### config.mk
export PLATFORM = asap7
export DESIGN_NAME = sseg_scan_ctrl
export DESIGN_NICKNAME = d
export VERILOG_FILES = /design/src/rtl/sseg_pkg.sv /design/src/rtl/sseg_scan_ctrl_decoder.sv /design/src/rtl/sseg_scan_ctrl.sv
export SDC_FILE = /design/constraint.sdc
export NUM_CORES = 1
export LEC_CHECK = 0
export BUFFER_PORTS_ARGS = -buffer_cell BUFx2_ASAP7_75t_R
export CORE_ASPECT_RATIO = 1.4
export CORE_MARGIN = 1.2
export CORE_UTILIZATION = 49
export CORNER = BC
export DETAILED_ROUTE_END_ITERATION = 12
export GPL_ROUTABILITY_DRIVEN = 1
export PLACE_DENSITY = 0.77
export SYNTH_ARGS = -nofsm -noshare
export SYNTH_HDL_FRONTEND = slang
export SYNTH_HIERARCHICAL = 1
export SYNTH_MINIMUM_KEEP_SIZE = 0
export SYNTH_SLANG_ARGS = --single-unit
### constraint.sdc
# times in ps, capacitances in fF
create_clock -name clk -period 282 [get_ports clk]
set_input_delay 56.4 -clock clk [delete_from_list [all_inputs] [get_ports clk]]
set_output_delay 56.4 -clock clk [all_outputs]
set_load 2 [all_outputs]
### src/rtl/sseg_pkg.sv
// Shared constants and FSM encoding for the seven-segment scan controller.
package sseg_pkg;

  localparam logic [6:0] SSEG_BLANK = 7'h7F;

  typedef enum logic [1:0] {
    IDLE  = 2'd0,
    BLANK = 2'd1,
    DRIVE = 2'd2
  } scan_state_t;

endpackage

### src/rtl/sseg_scan_ctrl_decoder.sv
// Hex nibble to active-low seven-segment pattern, bit order GFEDCBA.
module hex_to_seven_seg (
  input  logic [3:0] hex,
  output logic [6:0] seg_l
);

  always_comb begin
    seg_l = 7'h7F;
    case (hex)
      4'h0: seg_l = 7'h40;
      4'h1: seg_l = 7'h79;
      4'h2: seg_l = 7'h24;
      4'h3: seg_l = 7'h30;
      4'h4: seg_l = 7'h19;
      4'h5: seg_l = 7'h12;
      4'h6: seg_l = 7'h02;
      4'h7: seg_l = 7'h78;
      4'h8: seg_l = 7'h00;
      4'h9: seg_l = 7'h10;
      4'hA: seg_l = 7'h08;
      4'hB: seg_l = 7'h03;
      4'hC: seg_l = 7'h46;
      4'hD: seg_l = 7'h21;
      4'hE: seg_l = 7'h06;
      4'hF: seg_l = 7'h0E;
      default: seg_l = 7'h7F;
    endcase
  end

endmodule

### src/rtl/sseg_scan_ctrl.sv
// Time-multiplexed scan controller for a common-anode 7-segment display.
// Optional leading-zero blanking is enabled by defining SSEG_LZB_EN.
module sseg_scan_ctrl
  import sseg_pkg::*;
#(
  parameter int NUM_DIGITS   = 4,
  parameter int REFRESH_DIV  = 50000,
  parameter int BLANK_CYCLES = 16
) (
  input  logic                    clk,
  input  logic                    rst_l,
  input  logic                    enable,
  input  logic [4*NUM_DIGITS-1:0] value,
  input  logic [NUM_DIGITS-1:0]   dp,
  input  logic [NUM_DIGITS-1:0]   digit_en,
  output logic [6:0]              SSEG_L,
  output logic                    DP_L,
  output logic [NUM_DIGITS-1:0]   AN_L,
  output logic                    frame_tick
);

  localparam int CW = $clog2(REFRESH_DIV);
  localparam int IW = (NUM_DIGITS > 1) ? $clog2(NUM_DIGITS) : 1;
  localparam logic [CW-1:0] CNT_BLANK_LAST = CW'(BLANK_CYCLES - 1);
  localparam logic [CW-1:0] CNT_SLOT_LAST  = CW'(REFRESH_DIV - 1);
  localparam logic [IW-1:0] IDX_LAST       = IW'(NUM_DIGITS - 1);

  scan_state_t             state_q, state_d;
  logic [IW-1:0]           idx_q, idx_d;
  logic [CW-1:0]           cnt_q, cnt_d;
  logic [4*NUM_DIGITS-1:0] snap_val_q, snap_val_d;
  logic [NUM_DIGITS-1:0]   snap_dp_q, snap_dp_d;
  logic [NUM_DIGITS-1:0]   snap_en_q, snap_en_d;
  logic [NUM_DIGITS-1:0]   an_l_q, an_l_d;
  logic [6:0]              sseg_l_q, sseg_l_d;
  logic                    dp_l_q, dp_l_d;
  logic                    frame_tick_q, frame_tick_d;

  logic [NUM_DIGITS-1:0]   show;
  logic [3:0]              cur_nibble;
  logic [6:0]              dec_seg_l;
  logic                    load_snap;

`ifdef SSEG_LZB_EN
  logic lzb_seen;

  // Walk down from the top digit; a digit lights once a nonzero enabled nibble is at or above it.
  always_comb begin
    lzb_seen = 1'b0;
    show     = '0;
    for (int i = NUM_DIGITS - 1; i >= 0; i--) begin
      lzb_seen = lzb_seen | (snap_en_q[i] & (snap_val_q[4*i +: 4] != 4'h0));
      show[i]  = snap_en_q[i] & (lzb_seen | (i == 0));
    end
  end
`else
  assign show = snap_en_q;
`endif

  assign cur_nibble = 4'(snap_val_q >> {idx_q, 2'b00});

  hex_to_seven_seg u_dec (
    .hex   (cur_nibble),
    .seg_l (dec_seg_l)
  );

  always_comb begin
    state_d      = state_q;
    idx_d        = idx_q;
    cnt_d        = cnt_q;
    frame_tick_d = 1'b0;
    load_snap    = 1'b0;

    if (!enable) begin
      state_d = IDLE;
      idx_d   = '0;
      cnt_d   = '0;
    end else begin
      case (state_q)
        IDLE: begin
          state_d   = BLANK;
          idx_d     = '0;
          cnt_d     = '0;
          load_snap = 1'b1;
        end
        BLANK: begin
          cnt_d = cnt_q + 1'b1;
          if (cnt_q == CNT_BLANK_LAST) state_d = DRIVE;
        end
        DRIVE: begin
          if (cnt_q == CNT_SLOT_LAST) begin
            cnt_d   = '0;
            state_d = BLANK;
            if (idx_q == IDX_LAST) begin
              idx_d        = '0;
              frame_tick_d = 1'b1;
              load_snap    = 1'b1;
            end else begin
              idx_d = idx_q + 1'b1;
            end
          end else begin
            cnt_d = cnt_q + 1'b1;
          end
        end
        default: state_d = IDLE;
      endcase
    end

    snap_val_d = load_snap ? value    : snap_val_q;
    snap_dp_d  = load_snap ? dp       : snap_dp_q;
    snap_en_d  = load_snap ? digit_en : snap_en_q;
  end

  // Segments latch in the first blank cycle so they settle before the anode turns on.
  always_comb begin
    an_l_d   = '1;
    sseg_l_d = sseg_l_q;
    dp_l_d   = dp_l_q;

    if (state_d == DRIVE && show[idx_q]) an_l_d = ~(NUM_DIGITS'(1) << idx_q);

    if (state_d == IDLE) begin
      sseg_l_d = SSEG_BLANK;
      dp_l_d   = 1'b1;
    end else if (state_q == BLANK && cnt_q == '0) begin
      sseg_l_d = show[idx_q] ? dec_seg_l : SSEG_BLANK;
      dp_l_d   = ~(show[idx_q] & snap_dp_q[idx_q]);
    end
  end

  always_ff @(posedge clk or negedge rst_l) begin
    if (!rst_l) begin
      state_q      <= IDLE;
      idx_q        <= '0;
      cnt_q        <= '0;
      snap_val_q   <= '0;
      snap_dp_q    <= '0;
      snap_en_q    <= '0;
      an_l_q       <= '1;
      sseg_l_q     <= SSEG_BLANK;
      dp_l_q       <= 1'b1;
      frame_tick_q <= 1'b0;
    end else begin
      state_q      <= state_d;
      idx_q        <= idx_d;
      cnt_q        <= cnt_d;
      snap_val_q   <= snap_val_d;
      snap_dp_q    <= snap_dp_d;
      snap_en_q    <= snap_en_d;
      an_l_q       <= an_l_d;
      sseg_l_q     <= sseg_l_d;
      dp_l_q       <= dp_l_d;
      frame_tick_q <= frame_tick_d;
    end
  end

  assign SSEG_L     = sseg_l_q;
  assign DP_L       = dp_l_q;
  assign AN_L       = an_l_q;
  assign frame_tick = frame_tick_q;

endmodule

==> flow_summary.ini, run 1 <==
[setup_path]
path_buf_inv = 3
worstPathArrival_ps = 299
crit_path_top_delay_cell = DFFASRHQNx1
worst_ep_required_time_ps = 322
cpPeakStageDelay_ps = 40
rrSetupSlack_ps = 23
path_class = reg -> reg
crit_chain = BUFx3, INVx2, OAI21x1, AO21x1, INVx1, AND2x2, AO32x1, AO21x2, OR3x1, AO21x1
startpoint_type = flip-flop
end_kind = flip-flop
crit_top_cell = AO21x1
crit_family = compound AO/OA/AOI/OAI gates
path_max_fanout = 25
cp.depth = 10
reg2regPathDepth = 10

[sta]
clock_skew_ps = 2.917
worst_slew_pin_slew_ps = 138.2
max_freq_mhz = 3854
hold_violations = 0
rsz0062_at_grt = no
finalSetupViolCount = 0
slew_viol_final = 0
finalCriticalPeriod_ps = 259.5
slew_headroom_pct = 56.81
finalSetupTns_ps = 0
finalCritPeriodShare_pct = 92.02

[placed_design]
routabilityCongestion = 0.5293
portBuffers = 39
dp.cells = 494
dp_hpwl_um = 586.2

[detailed_routing]
drt_first_pass_iters = 4
ant_nets = 0
wire_per_inst_um = 1.547
drt_iter0_drc = 98
postRouteWirelength_um = 789
route.detailed.drc = 0
vias = 3134
via_per_inst = 6.145

[cells_and_area]
diodes = 0
nets = 448
fillers = 501
stdcell_count = 510
layout_common_cells = 57 x DFFASRHQNx1, 57 x TIEHIx1, 41 x BUFx2, 35 x AO21x1, 33 x NOR2x1
areaGrowthSynthToFinish_pct = 16.99
drive_gt1_share_pct = 30.52

[global_route]
grt_pass1_wl_um = 1349
grt_pass1_vias = 2982
grtUsageTotal_pct = 6.965
grt_max_degree = 49
overflow = 0

[die]
pin_count = 40
chipHeight_um = 14.02
die_x_um = 10.70
initial_utilization_pct = 50.80
core_area_sq_um = 93.08
num_rows = 42
dieArea_sq_um = 150.1

[clock_network]
htree_levels = 3
cts_tree = built
clk_latency_ps = 45
cts_hold_buffers = 0
cts_buffers = 9
post_cts_resize_count = 0
root_buffer = BUFx4
path_clk_slew_ps = 14
cts_sinks = 57
cts_setup_buffers = 0
cts_buffer_depth = 2

[synthesis]
netlist_instances = 329
yosys.area_share.simple_pct = 23.37
yosys_register_bits = 57
ys_types = 38
avgSynthCellArea_sq_um = 0.1437
synth_compound_area_share_pct = 20.26
synth_comb_area_leader = simple AND/OR/NAND/NOR gates
seq_area_frac_synth_pct = 45.70
ys_warn_count = 33
synth_adder_area_share_pct = 0.2775
syn_area_sq_um = 47.28
synth_xor_area_share_pct = 2.035

[pwr]
p_leak_nw = 27.02
pwr_density_cell_mw_per_mm2 = 12550
ir_drop_mv = 4.195

[status]
status = completed

[min_path]
hold_path_class = in -> reg
whs_path_depth = 2

[flow_run]
cap_violations = 0
-- synth_stat cells, drive strengths merged --
cell type,count,area [sq um]
OR3,16,1.414
OR2,7,0.6124
AO33,1,0.1458
TIEHI,1,0.04374
BUF,19,2.318
AND2,15,1.429
AOI21,1,0.1166
OR4,10,1.035
NOR2,34,3.033
NAND2,15,1.312
OAI21,12,1.400
AO21,56,5.205
AO22,4,0.5249
AND3,13,1.137
AO32,1,0.1166
AND5,3,0.3499
AO211,1,0.2333
AND4,6,0.6124
INV,34,1.589
MAJ,1,0.1312
OA211,10,1.166
OR5,1,0.1166
DFFASRHQN,57,21.61
AO221,2,0.2916
XOR2,4,0.6415
XNOR2,2,0.3208
OA21,2,0.2041
AOI211,1,0.1750
-- sequential cells by signal (all words and copies together), names as in the netlist --
register / count
state_q: 2
AN_L: 4
frame_tick: 1
snap_val_q: 16
cnt_q: 16
snap_dp_q: 4
idx_q: 2
SSEG_L: 7
show: 4
DP_L: 1
-- worst register-to-register path, stage delays in order, from the launching register on --
cell	delay (ps)
DFFASRHQNx1	40
BUFx3	31
INVx2	25
OAI21x1	13
AO21x1	35
INVx1	17
AND2x2	20
AO32x1	22
AO21x2	18
OR3x1	18
AO21x1	15
-- per-layer routing --
metal	up-vias	wire length, um	global-route usage, %
M1	1253	-	-
M2	1697	278	14.46
M3	157	411	13.86
M4	27	72	3.228
M5	0	26	2.643
M6	0	0	0
M7	-	0	0
-- kinds of logic after synthesis --
kind of cell / Yosys count
simple gates: 120
xor+xnor: 6
other cells: 1
compound gates: 91
buf+inv: 53
fa+ha+maj: 1
flops: 57
-- worst paths after layout --
check / start / endpoint
setup / recovery: idx_q[0] / SSEG_L[0]
hold / removal: dp[0] / snap_dp_q[0]
setup reg to reg: idx_q[0] / SSEG_L[0]
hold reg to reg: cnt_q[12] / cnt_q[12]
max in group asynchronous: rst_l / snap_val_q[5]
min in group asynchronous: rst_l / cnt_q[13]
-- layout make-up --
type	count	area (sq um)	area share, %
flip-flops and latches	57	21.61	39.06
well taps	84	2.449	4.428
repair buffers	44	3.339	6.036
tie cells	57	2.493	4.507
clock buffers	16	2.114	3.822
inverters	34	1.589	2.873
multi-input cells	218	21.72	39.27
-- report_power, final --
| group | total [mW] | internal, mW | switching [mW] |
|---|---|---|---|
| Sequential | 0.264 | 0.246 | 0.0178 |
| Combinational | 0.136 | 0.0669 | 0.0687 |
| Clock | 0.294 | 0.187 | 0.107 |
| Total | 0.694 | 0.501 | 0.193 |
-- metrics by stage --
| step | utilization, % | total power, mW | hold slack, ps | cell area, sq um | setup WS [ps] |
|---|---|---|---|---|---|
| floorplan | - | 0.3873 | 30.61 | 49.73 | 20.32 |
| global placement | 57.16 | 0.4034 | 52.01 | 53.20 | 31.87 |
| detailed placement | 57.16 | 0.4052 | 52.67 | 53.20 | 26.63 |
| CTS | 59.43 | 0.6983 | 21.46 | 55.32 | 23.50 |
| global route | 59.43 | 0.7170 | 20.02 | 55.32 | 12.29 |
| finish | 59.43 | 0.6941 | 22.94 | 55.32 | 22.50 |
(Power assumes the default switching activity.)
==> run 2: changes to the inputs <==
--- a/config.mk
+++ b/config.mk
@@ -7,7 +7,7 @@
 export LEC_CHECK = 0
 export BUFFER_PORTS_ARGS = -buffer_cell BUFx2_ASAP7_75t_R
 export CORE_ASPECT_RATIO = 1.4
-export CORE_MARGIN = 1.2
+export CORE_MARGIN = 1
 export CORE_UTILIZATION = 49
 export CORNER = BC
 export DETAILED_ROUTE_END_ITERATION = 12
==> run 2 against run 1 <==
Clock skew is 0.36 ps higher. Worst setup slack better by 11 ps. Largest power group unchanged. Global-route usage is 0.37 points higher. Critical path type unchanged. Final cell count stayed put. Count of clock-buffer cells in the layout is 1 lower. Sequential power hardly changed. Combinational power hardly changed. Die area is 6.5% lower. Register-to-register slack better by 11 ps. Non-clock buffer count stayed put. Critical path depth is 1 lower.
==> flow_summary.ini, run 2 (synthesized netlist as in run 1, its figures left out) <==
[status]
status = completed

[setup_path]
cp-endpoint = SSEG_L[6]
setup.worst_path.start = idx_q[1]
startpoint_type = flip-flop
path_class = reg -> reg
reg2reg_to = SSEG_L[6]
worst_ep_required_time_ps = 313
regToRegStartpoint = idx_q[1]
end_kind = flip-flop
path_max_fanout = 11
worstPathArrival_ps = 280
rrSetupSlack_ps = 33
reg2regPathDepth = 9

[die]
num_rows = 42
core_area_sq_um = 93.69
dieArea_sq_um = 140.3
pin_count = 40
die_x_um = 10.30
initial_utilization_pct = 50.47
chipHeight_um = 13.62

[sta]
finalSetupTns_ps = 0
hold_violations = 0
slew_viol_final = 0
max_freq_mhz = 4018
worst_slew_pin_slew_ps = 124.0
slew_headroom_pct = 61.26
finalCriticalPeriod_ps = 248.9
finalSetupViolCount = 0
finalCritPeriodShare_pct = 88.26
clock_skew_ps = 3.276
rsz0062_at_grt = no

[pwr]
p_clk_share_pct = 39.9
p_leak_nw = 26.98
switching_share_pct = 29.23
ir_drop_mv = 3.870
combPwrFrac_pct = 20.4
pwr_density_cell_mw_per_mm2 = 12060
power.internal_mw = 0.4712
p_total_mw = 0.6659
p_seq_share_pct = 39.7
switching_power_mw = 0.1946

[cells_and_area]
stdcell_count = 510
areaGrowthSynthToFinish_pct = 16.77
finalInstanceArea_sq_um = 55.21
drive_gt1_share_pct = 30.52
diodes = 0
layout_common_cells = 57 x DFFASRHQNx1, 57 x TIEHIx1, 41 x BUFx2, 35 x AO21x1, 33 x NOR2x1
nets = 448

[detailed_routing]
postRouteWirelength_um = 776
via_per_inst = 6.169
vias = 3146
ant_nets = 0
drt_iter0_drc = 52
drt_first_pass_iters = 4
wl_m2_um = 262
wire_per_inst_um = 1.522
route.detailed.drc = 0
dr_wl_m4_um = 73
m3_length_um = 412

[global_route]
overflow = 0
grtUsageTotal_pct = 7.338
grt_pass1_vias = 3025
grt_pass1_wl_um = 1336
grt_max_degree = 49

[clock_network]
cts_tree = built
cts_setup_buffers = 0
cts_sinks = 57
cts_buffer_depth = 2
root_buffer = BUFx4
htree_levels = 3
cts_buffers = 9
cts_hold_buffers = 0
clk_latency_ps = 46
post_cts_resize_count = 0
path_clk_slew_ps = 14

[placed_design]
dp_hpwl_um = 587.3
routabilityCongestion = 0.5476
portBuffers = 39
place_area_sq_um = 53.32
dp.cells = 494

[flow_run]
cap_violations = 0

[min_path]
hold_path_class = in -> reg
## run 2: worst max-delay path, cell delays in order (launching register included)
cell         delay, ps
DFFASRHQNx1         43
INVx1               23
OA211x2             37
AO21x1              35
INVx1               19
AND3x1              25
AO21x1              13
AO21x1              13
OR3x1               11
AO21x1              13
## run 2: worst min path at each step
| stage | start | end | cells after the start |
|---|---|---|---|
| 6_report | dp[0] | snap_dp_q[0] | 2 |
| 5_1_grt | dp[0] | snap_dp_q[0] | 2 |
| 4_1_cts | dp[0] | snap_dp_q[0] | 2 |
| 3_5_place_dp | cnt_q[5] | cnt_q[5] | 2 |
| 3_3_place_gp | cnt_q[6] | cnt_q[6] | 2 |
| 2_1_floorplan | rst_l | AN_L[0] | 0 |
## run 2: layout make-up
| cell class | instances | area (sq um) |
|---|---|---|
| clock buffers | 15 | 1.823 |
| well taps | 84 | 2.449 |
| flip-flops and latches | 57 | 21.61 |
| inverters | 34 | 1.589 |
| multi-input cells | 218 | 21.72 |
| repair buffers | 44 | 3.455 |
| clock inverters | 1 | 0.07290 |
| tie cells | 57 | 2.493 |
| fillers | 530 | 38.48 |
## run 2: layer usage
layer,vias to the layer above,global-route usage [%],share of wire (%)
M2,1722,14.09,34
M1,1253,-,-
M3,145,15.69,53
M7,-,0,0
M5,0,2.867,3.6
M4,26,3.222,9.4
M6,0,0,0
## run 2: power groups by stage
stage          sequential (mW)  clock (mW)  combinational [mW]
2_1_floorplan            0.266           0               0.121
4_1_cts                  0.264       0.268               0.136
3_3_place_gp             0.270           0               0.135
6_report                 0.264       0.266               0.136
3_5_place_dp             0.270           0               0.136
5_1_grt                  0.265       0.279               0.144
## run 2: metrics by stage
step,setup slack [ps],hold WS [ps],util (%)
6_report,33.10,22.88,58.93
3_3_place_gp,40.98,52.11,56.91
2_1_floorplan,20.32,30.61,-
4_1_cts,34.74,21.72,58.93
5_1_grt,23.00,19.84,58.93
3_5_place_dp,36.99,53.03,56.91
==> run 3: changes to the inputs <==
--- a/config.mk
+++ b/config.mk
@@ -8,11 +8,12 @@
 export BUFFER_PORTS_ARGS = -buffer_cell BUFx2_ASAP7_75t_R
 export CORE_ASPECT_RATIO = 1.4
 export CORE_MARGIN = 1
-export CORE_UTILIZATION = 49
+export CORE_UTILIZATION = 57
 export CORNER = BC
 export DETAILED_ROUTE_END_ITERATION = 12
 export GPL_ROUTABILITY_DRIVEN = 1
-export PLACE_DENSITY = 0.77
+export PLACE_DENSITY = 0.86
+export SKIP_LAST_GASP = 1
 export SYNTH_ARGS = -nofsm -noshare
 export SYNTH_HDL_FRONTEND = slang
 export SYNTH_HIERARCHICAL = 1
==> run 3 against run 2 <==
Worst hold slack worse by 1.1 ps. Critical path depth is 1 higher. Clock skew rose by 0.52 ps. First-iteration DRC count grew 38%. Global-route usage is 0.84 points higher. Critical path type unchanged.
==> flow_summary.ini, run 3 (synthesized netlist as in run 1, its figures left out) <==
[sta]
slew_viol_final = 0
finalSetupViolCount = 0
finalCriticalPeriod_ps = 256.2
slew_headroom_pct = 65.58
clock_skew_ps = 3.799
max_freq_mhz = 3903
finalSetupTns_ps = 0
finalCritPeriodShare_pct = 90.86
worst_slew_pin_slew_ps = 110.1
rsz0062_at_grt = no
hold_violations = 0

[setup_path]
crit_family = compound AO/OA/AOI/OAI gates
worst_ep_required_time_ps = 322
worstPathArrival_ps = 296
crit_path_top_delay_cell = DFFASRHQNx1
path_class = reg -> reg
path_buf_inv = 3
crit_chain = BUFx3, INVx2, OAI21x1, AO21x1, INVx6, AND2x4, AO32x1, AO21x2, OR3x1, AO21x1
end_kind = flip-flop
cpPeakStageDelay_ps = 42
path_max_fanout = 25
crit_top_cell = AO21x1
startpoint_type = flip-flop

[clock_network]
cts_buffers = 9
cts_sinks = 57
root_buffer = BUFx2
cts_buffer_depth = 2
post_cts_resize_count = 0
cts_hold_buffers = 0
clk_latency_ps = 45
htree_levels = 3
cts_tree = built
path_clk_slew_ps = 21
cts_setup_buffers = 0

[detailed_routing]
dr_wl_m4_um = 69
drt_first_pass_iters = 4
vias = 3188
ant_nets = 0
m3_length_um = 455
drt_iter0_drc = 72
wire_per_inst_um = 1.582
postRouteWirelength_um = 802
wl_m2_um = 249
via_per_inst = 6.288
route.detailed.drc = 0

[flow_run]
cap_violations = 0

[global_route]
overflow = 0
grt_pass1_vias = 3006
grt_max_degree = 30
grt_pass1_wl_um = 1316
grtUsageTotal_pct = 8.180

[die]
core_area_sq_um = 80.74
dieArea_sq_um = 123.9
chipHeight_um = 12.78
initial_utilization_pct = 58.56
pin_count = 40
num_rows = 39
die_x_um = 9.697

[placed_design]
portBuffers = 39
routabilityCongestion = 0.5384
dp_hpwl_um = 619.3

[cells_and_area]
layout_common_cells = 57 x DFFASRHQNx1, 57 x TIEHIx1, 51 x BUFx2, 35 x AO21x1, 33 x NOR2x1
diodes = 0
final_util_pct = 68.04
areaGrowthSynthToFinish_pct = 16.19
nets = 451
drive_gt1_share_pct = 31.00

[pwr]
p_leak_nw = 26.70
p_total_mw = 0.6314
ir_drop_mv = 3.463
pwr_density_cell_mw_per_mm2 = 11490

[min_path]
hold_path_class = in -> reg

[status]
status = completed
run 3: cell count changes in the layout (fill, tap and decap cells not counted):
cell and change:
BUFx8 -2, BUFx3 +4, BUFx6f -1, BUFx12 +1
BUFx4 -9, BUFx2 +10
run 3: final timing paths:
kind	startpoint	endpoint	slack, ps	depth (start not counted)
setup / recovery	idx_q[0]	SSEG_L[0]	26	10
hold reg to reg	cnt_q[6]	cnt_q[6]	54	2
min in group asynchronous	rst_l	cnt_q[8]	26	1
hold / removal	dp[0]	snap_dp_q[0]	22	2
setup reg to reg	idx_q[0]	SSEG_L[0]	26	10
max in group asynchronous	rst_l	snap_dp_q[1]	182	2
run 3: area by class of cell:
class	instances	area [sq um]
clock buffer	15	1.516
multi-input combinational	218	21.72
timing repair buffer	47	3.660
tie	57	2.493
tap	78	2.274
sequential	57	21.61
clock inverter	1	0.07290
inverter	34	1.589
fill	440	25.81
run 3: power by group:
| part | switching [mW] | total [mW] | internal [mW] |
|---|---|---|---|
| Combinational | 0.0691 | 0.138 | 0.0687 |
| Clock | 0.110 | 0.230 | 0.121 |
| Sequential | 0.0184 | 0.263 | 0.245 |
| Total | 0.197 | 0.631 | 0.434 |
run 3: worst reg2reg max path: stages, from the launching register on:
cell         delay (ps)
DFFASRHQNx1          42
BUFx3                32
INVx2                25
OAI21x1              13
AO21x1               37
INVx6                12
AND2x4               18
AO32x1               23
AO21x2               18
OR3x1                18
AO21x1               14
run 3: per-stage QoR:
stage	instances	hold slack [ps]	worst slack, ps	area [sq um]
2_1_floorplan	385	30.61	20.32	49.73
6_report	507	21.79	25.79	54.94
3_3_place_gp	491	52.22	35.60	53.35
4_1_cts	507	21.13	28.13	54.94
5_1_grt	507	18.86	18.69	54.94
3_5_place_dp	491	52.99	31.81	53.35
run 3: metal layers:
| layer | vias to the layer above | GRT usage [%] | share of wire, % |
|---|---|---|---|
| M4 | 33 | 3.107 | 8.6 |
| M6 | 0 | 0 | 0 |
| M3 | 179 | 18.62 | 57 |
| M5 | 0 | 3.323 | 3.4 |
| M7 | - | 0 | 0 |
| M2 | 1717 | 14.84 | 31 |
| M1 | 1259 | - | - |
